--- config.mk ---
export PLATFORM = asap7
export DESIGN_NAME = finger_input_conditioner
export DESIGN_NICKNAME = d
export VERILOG_FILES = /design/src/rtl/finger_input_conditioner.sv
export SDC_FILE = /design/constraint.sdc
export NUM_CORES = 1
export LEC_CHECK = 0
export BUFFER_PORTS_ARGS = -buffer_cell BUFx2_ASAP7_75t_R
export CELL_PAD_IN_SITES_DETAIL_PLACEMENT = 1
export CELL_PAD_IN_SITES_GLOBAL_PLACEMENT = 2
export CORE_UTILIZATION = 40
export CORNER = BC
export CTS_BUF_LIST = BUFx8_ASAP7_75t_R
export CTS_CLUSTER_SIZE = 40
export DETAILED_ROUTE_END_ITERATION = 10
export GPL_TIMING_DRIVEN = 0
export PLACE_DENSITY = 0.88
export SYNTH_ARGS = -nofsm -noshare
export SYNTH_HDL_FRONTEND = slang
export SYNTH_SLANG_ARGS = --single-unit
--- constraint.sdc ---
# times in ps, capacitances in fF
create_clock -name clock -period 280 [get_ports clock]
set_clock_uncertainty 15 [all_clocks]
set_input_delay 42 -clock clock [delete_from_list [all_inputs] [get_ports clock]]
set_output_delay 42 -clock clock [all_outputs]
set_load 5 [all_outputs]
--- src/rtl/finger_input_conditioner.sv ---
// finger_input_conditioner: sync, debounce and gesture qualification
// for four finger pins. Optional macro: AUTO_REPEAT_EN.
module finger_input_conditioner #(
    parameter int DEBOUNCE_CYCLES = 500_000,
    parameter int HOLD_CYCLES     = 5_000_000,
    parameter int REPEAT_CYCLES   = 25_000_000
) (
    input  logic       clock,
    input  logic       reset,
    input  logic [3:0] entrada_dedos,
    output logic [3:0] dedos_estables,
    output logic [3:0] gesto,
    output logic       gesto_valido,
    output logic       ocupado
);

    localparam int DW = $clog2(DEBOUNCE_CYCLES);
    localparam int HW = $clog2(HOLD_CYCLES);
    localparam logic [DW-1:0] DB_MAX = DW'(DEBOUNCE_CYCLES - 1);
    localparam logic [HW-1:0] HOLD_MAX = HW'(HOLD_CYCLES - 1);

`ifdef AUTO_REPEAT_EN
    localparam int RW = $clog2(REPEAT_CYCLES);
    localparam logic [RW-1:0] RPT_MAX = RW'(REPEAT_CYCLES - 1);
    logic [RW-1:0] rpt_cnt;
`endif

    typedef enum logic [1:0] {
        IDLE,
        ARMED,
        LATCHED
    } state_t;

    state_t        state;
    logic [3:0]    sync_q1;
    logic [3:0]    sync_q2;
    logic [DW-1:0] db_cnt [4];
    logic [3:0]    cap;
    logic [HW-1:0] hold_cnt;

    // Two-flop synchroniser on the raw pins
    always_ff @(posedge clock) begin
        if (reset) begin
            sync_q1 <= '0;
            sync_q2 <= '0;
        end else begin
            sync_q1 <= entrada_dedos;
            sync_q2 <= sync_q1;
        end
    end

    // Per-bit debounce: flip only after DEBOUNCE_CYCLES of disagreement
    always_ff @(posedge clock) begin
        if (reset) begin
            dedos_estables <= '0;
            for (int i = 0; i < 4; i++) begin
                db_cnt[i] <= '0;
            end
        end else begin
            for (int i = 0; i < 4; i++) begin
                if (sync_q2[i] != dedos_estables[i]) begin
                    if (db_cnt[i] == DB_MAX) begin
                        dedos_estables[i] <= sync_q2[i];
                        db_cnt[i]         <= '0;
                    end else begin
                        db_cnt[i] <= db_cnt[i] + 1'b1;
                    end
                end else begin
                    db_cnt[i] <= '0;
                end
            end
        end
    end

    // Gesture FSM: arm on a non-zero pattern, commit after the hold time
    always_ff @(posedge clock) begin
        if (reset) begin
            state        <= IDLE;
            cap          <= '0;
            hold_cnt     <= '0;
            gesto        <= '0;
            gesto_valido <= 1'b0;
            ocupado      <= 1'b0;
`ifdef AUTO_REPEAT_EN
            rpt_cnt      <= '0;
`endif
        end else begin
            gesto_valido <= 1'b0;
            unique case (state)
                IDLE: begin
                    if (dedos_estables != 4'b0) begin
                        state    <= ARMED;
                        cap      <= dedos_estables;
                        hold_cnt <= '0;
                        ocupado  <= 1'b1;
                    end
                end
                ARMED: begin
                    if (dedos_estables == 4'b0) begin
                        state   <= IDLE;
                        ocupado <= 1'b0;
                    end else if (dedos_estables != cap) begin
                        cap      <= dedos_estables;
                        hold_cnt <= '0;
                    end else if (hold_cnt == HOLD_MAX) begin
                        gesto        <= cap;
                        gesto_valido <= 1'b1;
                        state        <= LATCHED;
`ifdef AUTO_REPEAT_EN
                        rpt_cnt      <= '0;
`endif
                    end else begin
                        hold_cnt <= hold_cnt + 1'b1;
                    end
                end
                LATCHED: begin
`ifdef AUTO_REPEAT_EN
                    if (dedos_estables == 4'b0) begin
                        state   <= IDLE;
                        ocupado <= 1'b0;
                    end else if (dedos_estables != cap) begin
                        state    <= ARMED;
                        cap      <= dedos_estables;
                        hold_cnt <= '0;
                    end else if (rpt_cnt == RPT_MAX) begin
                        gesto_valido <= 1'b1;
                        rpt_cnt      <= '0;
                    end else begin
                        rpt_cnt <= rpt_cnt + 1'b1;
                    end
`else
                    if (dedos_estables == 4'b0) begin
                        state   <= IDLE;
                        ocupado <= 1'b0;
                    end
`endif
                end
                default: begin
                    state   <= IDLE;
                    ocupado <= 1'b0;
                end
            endcase
        end
    end

endmodule

# Yosys cells after proc, flatten, opt, wreduce, memory -nomap -nowiden
# Memories as Yosys holds them, arrays and structs flattened.
# Cells that the tools add are included.
dict set report totals {
  reg_bits 47
  latch_bits 0
  ram_bits 76
  mem_bits_ro 0
  inputBits 6
  out_inout_bits 10
  elab_cells 145
  mem_count 1
}
# name words word_bits read_ports rd_ports_with_merged_regs wr line_no
set memory_table {}
lappend memory_table {db_cnt 4 19 4 0 4 37} ;# logic [DW-1:0] db_cnt [4];
dict set report op_classes {
  add_sub_neg 5
  multipliers 0
  div 0
  n_lt_le_gt_ge 0
  eq_ne 20
  shift 0
  muxes 77
  n_bitwise 15
  reduce_logical 15
}
# cell count
set ops {}
lappend ops {{19-bit 2-to-1 mux} 12}
lappend ops {{23-bit 2-to-1 mux} 4}
lappend ops {{19-bit by 1-bit adder with 19-bit output (second input constant)} 4}
lappend ops {{19-bit equality test (second input constant)} 4}
lappend ops {{1-bit 2-to-1 mux} 49}
lappend ops {{23-bit case mux with 2 select lines} 1}
lappend ops {{23-bit by 1-bit adder with 23-bit output (second input constant)} 1}
lappend ops {{23-bit equality test (second input constant)} 1}
lappend ops {{4-bit AND reduction} 4}
lappend ops {{4-bit 2-to-1 mux} 3}
lappend ops {{1-bit OR} 12}
lappend ops {{2-bit 2-to-1 mux} 5}
lappend ops {{2-bit AND reduction} 5}
lappend ops {{3-bit inequality test (second input constant)} 3}
lappend ops {{2-bit inequality test (second input constant)} 4}
lappend ops {{4-bit case mux with 2 select lines} 1}
lappend ops {{2-bit case mux with 3 select lines} 1}
lappend ops {{4-bit logical NOT} 1}
lappend ops {{1-bit inequality test} 4}
lappend ops {{4-bit inequality test} 1}
lappend ops {{4-bit nonzero test} 1}
lappend ops {{4-bit OR reduction} 1}
lappend ops {{1-bit NOT} 3}
lappend ops {{2-bit by 1-bit equality test with 1-bit output (second input constant)} 1}
lappend ops {{other kinds (6)} 6}

# Logic depth before layout (Yosys ltp)
# Gate-level depths: netlist of run 1.
dict set report depth {
  ltp_word 8
  mapped_depth 7
  ltp_nobuf 6
}

# Worst setup path after synthesis of run 1
# No wires, ideal clock.
dict set report synth_path {
  path_type {reg2reg}
  from {memory db_cnt[1][0] (netlist bit)}
  to {memory db_cnt[1][18] (netlist bit)}
  setup_ps 15.0
  t_arrival_ps 247.0
  required_time_ps 250.0
  path_slack_ps 3.0
  path_stages_with_launch 7
  n_path_buf 0
  synth_period_minus_slack_ps 277.0
  path_cell_list {DFFHQNx1 -> OR5x2 -> OR5x1 -> OR5x1 -> OR4x2 -> XOR2x2 -> AND2x2}
}
# element line_no
set synth_rtl {}
lappend synth_rtl {{start: declaration} 37}

==> results of run 1 <==
## logic make-up (layout without fill, tap and decap cells)
kind of cell	count (synthesis)	after routing
simple gates	285	285
xor+xnor	34	34
compound gates	63	63
buf+inv	53	115
fa+ha+maj	1	1
flops	123	123
## cells in the mapped netlist (all sizes together)
cell / number
AOI21: 3
INV: 40
OA21: 5
DFFHQN: 123
AO21: 7
OAI21: 23
OR2: 21
NAND2: 48
MAJ: 1
OA31: 1
OA211: 16
AND4: 15
NOR3: 4
AND2: 34
AOI211: 8
OR4: 11
BUF: 13
AND3: 68
NOR2: 17
OR5: 16
AND5: 7
XNOR2: 14
XOR2: 20
OR3: 44
## power breakdown
group / switching, mW / internal [mW]
logic: 0.0120 / 0.00852
registers: 0.00219 / 0.666
clock network: 0.277 / 0.341
## placed cells by master (no fill, tap or decap), drive strengths merged
cell,count
AND5,7
AOI21,3
OA211,16
BUF,63
AO21,7
OR4,11
AND2,34
AND3,68
NOR3,4
OA21,5
OAI21,23
INV,52
NAND2,48
AND4,15
XOR2,20
NOR2,17
OR5,16
OA31,1
OR3,44
AOI211,8
DFFHQN,123
OR2,21
MAJ,1
XNOR2,14
## final timing paths
path / end / from / slack (ps) / cells after the start
worst max-delay path: db_cnt[1][18]$_SDFF_PP0_ / db_cnt[1][0]$_SDFF_PP0_ / 4 / 6
worst min-delay path: sync_q1[2]$_SDFF_PP0_ / entrada_dedos[2] / 3 / 3
worst max register to register: db_cnt[1][18]$_SDFF_PP0_ / db_cnt[1][0]$_SDFF_PP0_ / 4 / 6
worst min register to register: sync_q2[3]$_SDFF_PP0_ / sync_q1[3]$_SDFF_PP0_ / 15 / 1
## stage by stage
| stage | cell area, um2 | hold slack [ps] |
|---|---|---|
| after floorplan | 78.2 | 17.8 |
| after global placement | 82.2 | 17.9 |
| after detailed placement | 82.2 | 18.4 |
| after CTS | 86.9 | 3.09 |
| after global routing | 88.0 | 0.0335 |
| final | 88.0 | 2.66 |
## critical path: stages (launching register included)
cell                  delay, ps
DFFHQNx2_ASAP7_75t_R         47
OR5x2_ASAP7_75t_R            42
OR5x1_ASAP7_75t_R            43
OR5x1_ASAP7_75t_R            45
OR4x2_ASAP7_75t_R            35
XOR2x2_ASAP7_75t_R           25
AND2x2_ASAP7_75t_R           14
## sequential cells by signal, summed over array words and instances (netlist names)
| signal | count |
|---|---|
| gesto_valido | 1 |
| sync_q2 | 4 |
| ocupado | 1 |
| dedos_estables | 4 |
| gesto | 4 |
| cap | 4 |
| hold_cnt | 23 |
| db_cnt | 76 |
| state | 2 |
| sync_q1 | 4 |
## per-layer routing
metal  wire [um]  vias to the layer above
M7             0                        -
M4            61                       30
M1             -                     2059
M3           658                      149
M6             0                        0
M2           582                     2719
M5            26                        0
## cell type report
class                      instances  area (um2)
clock inverter                    12       0.889
buffer                            13       0.948
multi-input combinational        383        39.6
fill                            1181         104
clock buffer                      20        3.50
inverter                          40        1.75
timing repair buffer              30        2.36
sequential                       123        35.9
tap                              102        2.97
## repair_timing
item                                   in CTS  in global routing
gates resized for setup                     2                  2
hold buffers                                4                  0
pin swaps                                   1                  6
setup endpoints to repair                   3                  4
setup buffers                               0                 12
endpoints found under the hold margin       4                  0
==> implementation parameters, run 1 <==
Parameter                              Value

Clocking
  Buffer type at the clock tree root    BUFx8_ASAP7_75t_R
  Clock sinks    123
  Number of levels the H-tree was split into    4
  CTS tree    built
  Clock tree buffer depth    2
  Worst skew pair latency    50 ps
  Num CTS Buffers    17
  Clock-pin slew of the registers on the worst-case setup and hold paths    12 ps

Die
  Height of the chip    16.0 um
  Num rows    51
  Ports    16
  Placeable core region    192 um2
  Starting density of the core    40.8%
  Die area    255 um2
  Overall die width    16.0 um

Critical path
  Worst Path Arrival    300 ps
  Type of element capturing the critical path    flop
  Type of origin of the critical path    flop
  Max FO, Critical Path    5
  Worst Setup Path Type    reg2reg
  Worst EP required    305 ps

Global route
  Wire length of the first global-routing pass    2240 um
  Largest net degree at the start of global routing    17
  GRT Resource Usage Total    6.51%
  M4 track demand over resource in global routing    2.16%
  Global Route M3 Usage    13.0%
  Via count of the first global-routing pass    4968
  M2 capacity usage during global routing    14.7%
  Gr ovfl total    0
  GRT busiest layer    M2

Outcome
  Outcome    completed

Synth
  Syn avg cell area    0.140 um2
  Sequential share of the synthesized area    45.9%
  Dominant combinational cell family by area after synthesis    simple AND/OR/NAND/NOR gates
  Synth cell types    29
  Count of yosys warnings during synthesis    1
  Complex-gate fraction of the synthesized area    9.77%
  Netlist area before placement    78.2 um2
  Instance count of the mapped netlist    559
  Cell type with the highest aggregate area in the netlist    DFFHQNx1_ASAP7_75t_R
  Net Count, Synth    565
  Basic-gate share of the synthesized area counting and, or, nand and nor cells    33.8%
  Share of the synthesized area in the top cell type    45.9%
  XOR/XNOR Fraction of Synth Area    6.98%
  Leading cell types by total area after synthesis    DFFHQNx1_ASAP7_75t_R (46%), AND3x1_ASAP7_75t_R (7.6%), NAND2x1_ASAP7_75t_R (5.4%)
  Adder-cell share of the synthesized area    0.168%
  Number of flip-flops and latches in the synthesized netlist    123

Placement
  Post-place setup slack    -9.28 ps
  I/O Buffers    14
  Number of placed instances, taps included    675
  Detailed placer's ending HPWL    941 um
  RePlAce Congestion    0.550

Finish
  Synth-to-Final Area Change    12.5%
  Fraction of layout cells with a size suffix above 1    31.1%
  Post-layout net count    614
  Number of diodes added for antenna fixing    0
  Finished Layout Cells    723
  Post-Route Utilization    45.9%

Timing
  Tcrit/Tclk final    98.4%
  Worst relative slew slack    83.6%
  Setup-failing EPs final    0
  Peak clock frequency supported by timing    3.63 GHz
  Endpoints failing hold    0
  Crit path setup slack, layout    4.35 ps
  Final Critical Period    276 ps
  Transition at the pin with the smallest max-transition slack    52.4 ps
  Sum of negative setup slack    0 ps
  Max Transition Viols Final    0

Power
  VDD IR-drop max    4.51 mV
  Static leakage    55.6 nW
  Total design power    1.31 mW
  Areal power density over the cells    14900 nW/um2

Detailed routing
  Sum of routed wire length over all layers    1330 um
  Routed wire per std cell    1.84 um
  Number of vias per cell after detailed routing    6.86
  Detailed-route DRC error count    0
  Detailed-router iteration count before antenna repair    4
  Remaining antenna violation count after routing    0
  Number of vias in the routed layout    4957
  Number of DRC markers after the initial detailed-route iteration    85

Min path
  Class of the tightest hold or removal check    in2reg

Job
  Number of violations of the max-capacitance limit    0
(Power assumes the default switching activity.)
==> run 2, diff against run 1 <==
--- a/config.mk
+++ b/config.mk
@@ -8,13 +8,13 @@
 export BUFFER_PORTS_ARGS = -buffer_cell BUFx2_ASAP7_75t_R
 export CELL_PAD_IN_SITES_DETAIL_PLACEMENT = 1
 export CELL_PAD_IN_SITES_GLOBAL_PLACEMENT = 2
-export CORE_UTILIZATION = 40
+export CORE_UTILIZATION = 44
 export CORNER = BC
 export CTS_BUF_LIST = BUFx8_ASAP7_75t_R
 export CTS_CLUSTER_SIZE = 40
 export DETAILED_ROUTE_END_ITERATION = 10
 export GPL_TIMING_DRIVEN = 0
-export PLACE_DENSITY = 0.88
+export PLACE_DENSITY = 0.91
 export SYNTH_ARGS = -nofsm -noshare
 export SYNTH_HDL_FRONTEND = slang
 export SYNTH_SLANG_ARGS = --single-unit
==> constraint.sdc (replaced) <==
# times in ps, capacitances in fF
create_clock -name clock -period 270 [get_ports clock]
set_clock_uncertainty 15 [all_clocks]
set_input_delay 40.5 -clock clock [delete_from_list [all_inputs] [get_ports clock]]
set_output_delay 40.5 -clock clock [all_outputs]
set_load 5 [all_outputs]
==> run 2 against run 1 <==
Register-to-register slack worse by 4 ps; via count up 0.40%; cell count unchanged; wire length up 1.2%; first-iteration DRC count down 31%; sequential power up 3.7%; sequential share of layout area down 0.14 points; combinational power up 9%; critical path depth unchanged; power up 4.7%; non-clock buffer count up 4.
==> implementation parameters, run 2 (synthesis results as in run 1) <==
Parameter                              Value

Clocking
  CTS tree    built
  Clock tree buffer depth    2 (unchanged)
  Clock sinks    123 (unchanged)
  Buffer type at the clock tree root    BUFx8_ASAP7_75t_R
  Num CTS Buffers    17 (unchanged)
  Worst skew pair latency    49 ps (about the same)
  Clock-pin slew of the registers on the worst-case setup and hold paths    12 ps (about the same)
  Number of levels the H-tree was split into    4 (unchanged)

Detailed routing
  Number of DRC markers after the initial detailed-route iteration    59 (-31%)
  M3 Routed Length    682 um (+3.6%)
  Detailed-router iteration count before antenna repair    4 (unchanged)
  M2 WL    584 um (+0.34%)
  Remaining antenna violation count after routing    0 (unchanged)
  Sum of routed wire length over all layers    1340 um (+1.2%)
  Number of vias in the routed layout    4977 (+0.40%)
  Number of vias per cell after detailed routing    6.88 (+0.40%)
  Routed wl M4    54 um (-11%)
  Routed wire per std cell    1.86 um (+1.2%)
  Detailed-route DRC error count    0 (unchanged)

Power
  VDD IR-drop max    4.37 mV (-3.2%)
  Net load switching power    0.300 mW (+2.8%)
  Combinational Power Share    1.6% (about the same)
  Clock Power Share    47.8% (+0.5 points)
  Share of total power in sequential cells    50.6% (-0.5 points)
  Total design power    1.37 mW (+4.7%)
  Int Pwr    1.07 mW (+5.3%)
  Areal power density over the cells    15500 nW/um2 (+4.3%)
  Static leakage    55.9 nW (+0.64%)
  Proportion of total power due to net switching    21.9% (-0.40 points)

Die
  Die area    235 um2 (-8.0%)
  Overall die width    15.3 um (-4.1%)
  Num rows    49 (-3.9%)
  Placeable core region    176 um2 (-8.4%)
  Starting density of the core    44.5% (+3.7 points)
  Height of the chip    15.3 um (-4.1%)
  Ports    16 (unchanged)

Timing
  Setup-failing EPs final    0 (unchanged)
  Worst relative slew slack    82.9% (-0.69 points)
  Endpoints failing hold    0 (unchanged)
  Peak clock frequency supported by timing    3.71 GHz (+2.4%)
  Transition at the pin with the smallest max-transition slack    54.6 ps (+2.21 ps)
  Max Transition Viols Final    0 (unchanged)
  RSZ-0062 raised after global routing    true
  Tcrit/Tclk final    99.7% (+1.3 points)
  Final Critical Period    269 ps (-6.36 ps)

Critical path
  Most common cell type on the critical path    OR5x1_ASAP7_75t_R
  Worst Path Arrival    293 ps (-7 ps)
  Worst EP required    294 ps (-11 ps)
  Critical-path cell list    OR5x1 > OR5x1 > OR3x1 > OR4x1 > XNOR2x2 > AND2x2
  Type of element capturing the critical path    flop
  Worst Setup Path Type    reg2reg
  Delay contributed by the slowest stage of the critical path    50 ps (+3 ps)
  Slowest stage cell, crit path    DFFHQNx2_ASAP7_75t_R
  Type of origin of the critical path    flop
  Max FO, Critical Path    5 (unchanged)

Placement
  Detailed placer's ending HPWL    951 um (+1.1%)
  RePlAce Congestion    0.523 (-4.8%)
  I/O Buffers    14 (unchanged)

Global route
  Gr ovfl total    0 (unchanged)
  GRT Resource Usage Total    7.36% (+0.85 points)
  Via count of the first global-routing pass    5036 (+1.4%)
  Largest net degree at the start of global routing    17 (unchanged)
  Wire length of the first global-routing pass    2260 um (+0.62%)

Finish
  Commonest non-fill, non-tap cell in the layout    DFFHQNx1_ASAP7_75t_R
  Commonest cells after routing, fill and taps aside    DFFHQNx1_ASAP7_75t_R (120), AND3x1_ASAP7_75t_R (68), NAND2x1_ASAP7_75t_R (48)
  Number of diodes added for antenna fixing    0 (unchanged)
  Post-layout net count    618 (+0.65%)
  Synth-to-Final Area Change    12.9%
  Largest regs    db_cnt (76), hold_cnt (23)
  Top register by number of flip-flops    db_cnt
  Fraction of layout cells with a size suffix above 1    31.8% (+0.76 points)
  Flip-flop count of the largest register, all copies and words added    76 (unchanged)
  Post-Route Utilization    50.2% (+4.4 points)

Outcome
  Outcome    completed

Job
  Number of violations of the max-capacitance limit    0 (unchanged)

Min path
  Class of the tightest hold or removal check    in2reg
[run 2: path summary, 6_finish.rpt]
path                           start                        to  slack [ps]  cells after the start
max          db_cnt[3][0]$_SDFF_PP0_  db_cnt[3][18]$_SDFF_PP0_         0.7                      6
min                            reset   db_cnt[2][3]$_SDFF_PP0_           8                      3
max reg2reg  db_cnt[3][0]$_SDFF_PP0_  db_cnt[3][18]$_SDFF_PP0_         0.7                      6
min reg2reg    sync_q1[1]$_SDFF_PP0_     sync_q2[1]$_SDFF_PP0_          17                      1
[run 2: area by class of cell]
class,count,area [um2]
plain buffers,13,0.948
clock buffers,21,3.67
clock inverters,11,0.831
fillers,1132,87.5
inverters,40,1.75
multi-input cells,383,39.6
flip-flops and latches,123,35.9
well taps,98,2.86
repair buffers,34,2.65
[run 2: power by group through the flow]
stage	clock [mW]	sequential, mW	combinational, mW
2_1_floorplan	0	0.714	0.0155
3_3_place_gp	0	0.714	0.0193
3_5_place_dp	0	0.714	0.0196
4_1_cts	0.659	0.693	0.0226
5_1_grt	0.680	0.692	0.0236
6_report	0.654	0.693	0.0224
[run 2: through the flow]
| step | setup slack [ps] | hold slack, ps | cell area [um2] | setup TNS (ps) | instances |
|---|---|---|---|---|---|
| after floorplan | -5.44 | 17.8 | 78.2 | -6.74 | 559 |
| after global placement | -13.8 | 18.2 | 82.1 | -45.8 | 671 |
| after detailed placement | -17.0 | 18.1 | 82.1 | -64.7 | 671 |
| after CTS | 1.31 | 5.22 | 87.8 | 0 | 718 |
| after global routing | -4.56 | 7.18 | 88.3 | -4.90 | 723 |
| final | 0.713 | 7.97 | 88.3 | 0 | 723 |
[run 2: metal layers]
layer | global-route usage [%] | up-vias | part of all wire (%)
M5 | 1.89 | 0 | 1.6
M4 | 2.21 | 23 | 4.0
M3 | 15.3 | 97 | 51
M7 | 0 | - | 0
M1 | - | 2067 | -
M6 | 0 | 0 | 0
M2 | 16.3 | 2790 | 43
[run 2: timing repair]
item / 4_1_cts / 5_1_grt
pin swaps: 5 / 4
hold endpoints to repair: 4 / 0
hold buffers: 8 / 0
setup buffers: 7 / 5
resized for setup: 3 / 2
setup endpoints to repair: 5 / 3
[run 2: critical path, delay by kind of cell (launching register included)]
| family | cells | cell delay [ps] |
|---|---|---|
| AND/OR/NAND/NOR | 5 | 172 |
| XOR/XNOR | 1 | 22 |
| flip-flops | 1 | 50 |
==> run 3, diff against run 2 <==
--- a/config.mk
+++ b/config.mk
@@ -6,15 +6,16 @@
 export NUM_CORES = 1
 export LEC_CHECK = 0
 export BUFFER_PORTS_ARGS = -buffer_cell BUFx2_ASAP7_75t_R
+export CAP_MARGIN = 15
 export CELL_PAD_IN_SITES_DETAIL_PLACEMENT = 1
 export CELL_PAD_IN_SITES_GLOBAL_PLACEMENT = 2
-export CORE_UTILIZATION = 44
+export CORE_UTILIZATION = 43
 export CORNER = BC
-export CTS_BUF_LIST = BUFx8_ASAP7_75t_R
+export CTS_BUF_LIST = BUFx8_ASAP7_75t_R BUFx16f_ASAP7_75t_R
 export CTS_CLUSTER_SIZE = 40
 export DETAILED_ROUTE_END_ITERATION = 10
 export GPL_TIMING_DRIVEN = 0
-export PLACE_DENSITY = 0.91
+export PLACE_DENSITY = 0.89
 export SYNTH_ARGS = -nofsm -noshare
 export SYNTH_HDL_FRONTEND = slang
 export SYNTH_SLANG_ARGS = --single-unit
==> run 3 against run 2 <==
Worst setup slack gained 5.2 ps; wire length grew 2.2%; worst hold slack lost 5.2 ps; via count grew 1.0%; highest routed layer unchanged.
==> implementation parameters, run 3 (synthesis results as in run 1) <==
Parameter                              Value

Clocking
  Clock-pin slew of the registers on the worst-case setup and hold paths    10 ps (-2 ps)
  Number of levels the H-tree was split into    4 (unchanged)
  Worst skew pair latency    58 ps (+10 ps)
  Buffer type at the clock tree root    BUFx8_ASAP7_75t_R
  Clock tree buffer depth    2 (unchanged)
  Clock sinks    123 (unchanged)
  CTS tree    built
  Num CTS Buffers    17 (unchanged)

Timing
  Peak clock frequency supported by timing    3.79 GHz (+2.0%)
  Endpoints failing hold    0 (unchanged)
  Worst relative slew slack    83.1% (+0.14 points)
  Final Critical Period    264 ps (-5.17 ps)
  Post-Route Hold Slack    2.80 ps (-5.18 ps)
  Setup-failing EPs final    0 (unchanged)
  Max Transition Viols Final    0 (unchanged)
  Transition at the pin with the smallest max-transition slack    54.1 ps (-0.458 ps)
  Tcrit/Tclk final    97.8% (-1.9 points)
  RSZ-0062 raised after global routing    false

Finish
  Cell area after layout    92.0 um2 (+4.2%)
  Fraction of layout cells with a size suffix above 1    32.5% (+0.70 points)
  Number of filler cells placed in the layout    1076 (-4.9%)
  Largest regs    db_cnt (76), hold_cnt (23)
  Commonest cells after routing, fill and taps aside    DFFHQNx1_ASAP7_75t_R (119), AND3x1_ASAP7_75t_R (68), NAND2x1_ASAP7_75t_R (48)
  Post-Route Utilization    51.7% (+1.5 points)
  Synth-to-Final Area Change    17.7%
  Number of diodes added for antenna fixing    0 (unchanged)
  Flip-flop count of the largest register, all copies and words added    76 (unchanged)
  Post-layout net count    620 (+0.32%)
  Top register by number of flip-flops    db_cnt
  Commonest non-fill, non-tap cell in the layout    DFFHQNx1_ASAP7_75t_R

Detailed routing
  Number of DRC markers after the initial detailed-route iteration    136 (+130%)
  Detailed-route DRC error count    0 (unchanged)
  Number of vias per cell after detailed routing    6.93 (+0.73%)
  Routed wire per std cell    1.90 um (+2.0%)
  Remaining antenna violation count after routing    0 (unchanged)
  Sum of routed wire length over all layers    1370 um (+2.2%)
  Number of vias in the routed layout    5027 (+1.0%)
  Detailed-router iteration count before antenna repair    4 (unchanged)

Power
  Total design power    1.84 mW (+35%)
  Areal power density over the cells    20000 nW/um2 (+29%)
  Static leakage    60.2 nW (+7.5%)
  VDD IR-drop max    5.82 mV (+33%)

Die
  Num rows    49 (unchanged)
  Overall die width    15.5 um (+1.0%)
  Height of the chip    15.5 um (+1.0%)
  Ports    16 (unchanged)
  Starting density of the core    43.9% (-0.54 points)
  Placeable core region    178 um2 (+1.2%)
  Die area    240 um2 (+2.0%)

Critical path
  Type of origin of the critical path    flop
  Worst Path Arrival    295 ps (+2 ps)
  Worst Setup Path Type    reg2reg
  Max FO, Critical Path    10 (+5)
  Worst EP required    301 ps (+8 ps)
  Type of element capturing the critical path    flop

Placement
  RePlAce Congestion    0.524 (about the same)
  Area after detailed placement    82.1 um2 (unchanged)
  Detailed placer's ending HPWL    957 um (+0.55%)
  I/O Buffers    14 (unchanged)

Global route
  Largest net degree at the start of global routing    17 (unchanged)
  Gr ovfl total    0 (unchanged)
  Via count of the first global-routing pass    4937 (-2.0%)
  Wire length of the first global-routing pass    2280 um (+1.2%)
  GRT Resource Usage Total    7.18% (-0.18 points)

Outcome
  Outcome    completed

Job
  Number of violations of the max-capacitance limit    0 (unchanged)

Min path
  Class of the tightest hold or removal check    in2reg
==> run 3: cell count changes in the layout (fill, tap and decap cells not counted), moves of 2 or more <==
| cell | delta |
|---|---|
| BUFx8_ASAP7_75t_R | -19 |
| BUFx3_ASAP7_75t_R | +2 |
| INVx4_ASAP7_75t_R | -4 |
| BUFx16f_ASAP7_75t_R | +21 |
==> run 3: path summary, 6_finish.rpt <==
kind | from | endpoint | slack (ps) | cells past startpoint
worst min-delay path | entrada_dedos[3] | sync_q1[3]$_SDFF_PP0_ | 3 | 4
worst max-delay path | hold_cnt[1]$_SDFFE_PP0P_ | hold_cnt[21]$_SDFFE_PP0P_ | 6 | 7
worst max register to register | hold_cnt[1]$_SDFFE_PP0P_ | hold_cnt[21]$_SDFFE_PP0P_ | 6 | 7
worst min register to register | sync_q1[1]$_SDFF_PP0_ | sync_q2[1]$_SDFF_PP0_ | 16 | 1
==> run 3: worst max-delay path: stages (launching register included) <==
cell and delay, ps:
DFFHQNx2_ASAP7_75t_R 48, OR4x1_ASAP7_75t_R 32, OR3x1_ASAP7_75t_R 29, OR5x1_ASAP7_75t_R 33, BUFx3_ASAP7_75t_R 20, OR5x1_ASAP7_75t_R 36
XOR2x2_ASAP7_75t_R 25, AND2x2_ASAP7_75t_R 14
==> run 3: report_power, final <==
part           switching (mW)  internal [mW]  total (mW)
registers             0.00209          0.693       0.695
logic                  0.0130         0.0102      0.0232
clock network           0.360          0.763        1.12
total                   0.376           1.47        1.84
==> run 3: metal layers <==
layer  track usage (%)  vias to the layer above  routed length, um
M1                   -                     2071                  -
M2                16.2                     2753                578
M3                14.3                      173                692
M4                2.27                       30                 76
M5                2.29                        0                 26
M6                   0                        0                  0
M7                   0                        -                  0
==> run 3: area by class of cell <==
type | instances | area, um2 | share of cell area [%]
clock inverters | 9 | 0.933 | 1.01
repair buffers | 36 | 2.81 | 3.06
clock buffers | 23 | 7.09 | 7.70
inverters | 40 | 1.75 | 1.90
flip-flops and latches | 123 | 35.9 | 39.1
plain buffers | 13 | 0.962 | 1.05
multi-input cells | 383 | 39.7 | 43.1
well taps | 98 | 2.86 | 3.11
==> run 3: timing repair <==
item,4_1_cts,5_1_grt
setup buffers,6,7
resized for setup,4,4
pin swaps,5,6
hold endpoints to repair,7,0
setup endpoints to repair,6,5
hold buffers,9,0
==> run 3: stage by stage <==
| stage | TNS (ps) | worst slack [ps] | instances |
|---|---|---|---|
| 2_1_floorplan | -6.74 | -5.44 | 559 |
| 3_3_place_gp | -45.7 | -14.0 | 671 |
| 3_5_place_dp | -61.9 | -16.7 | 671 |
| 4_1_cts | 0 | 0.299 | 718 |
| 5_1_grt | 0 | 0.428 | 725 |
| 6_report | 0 | 5.88 | 725 |
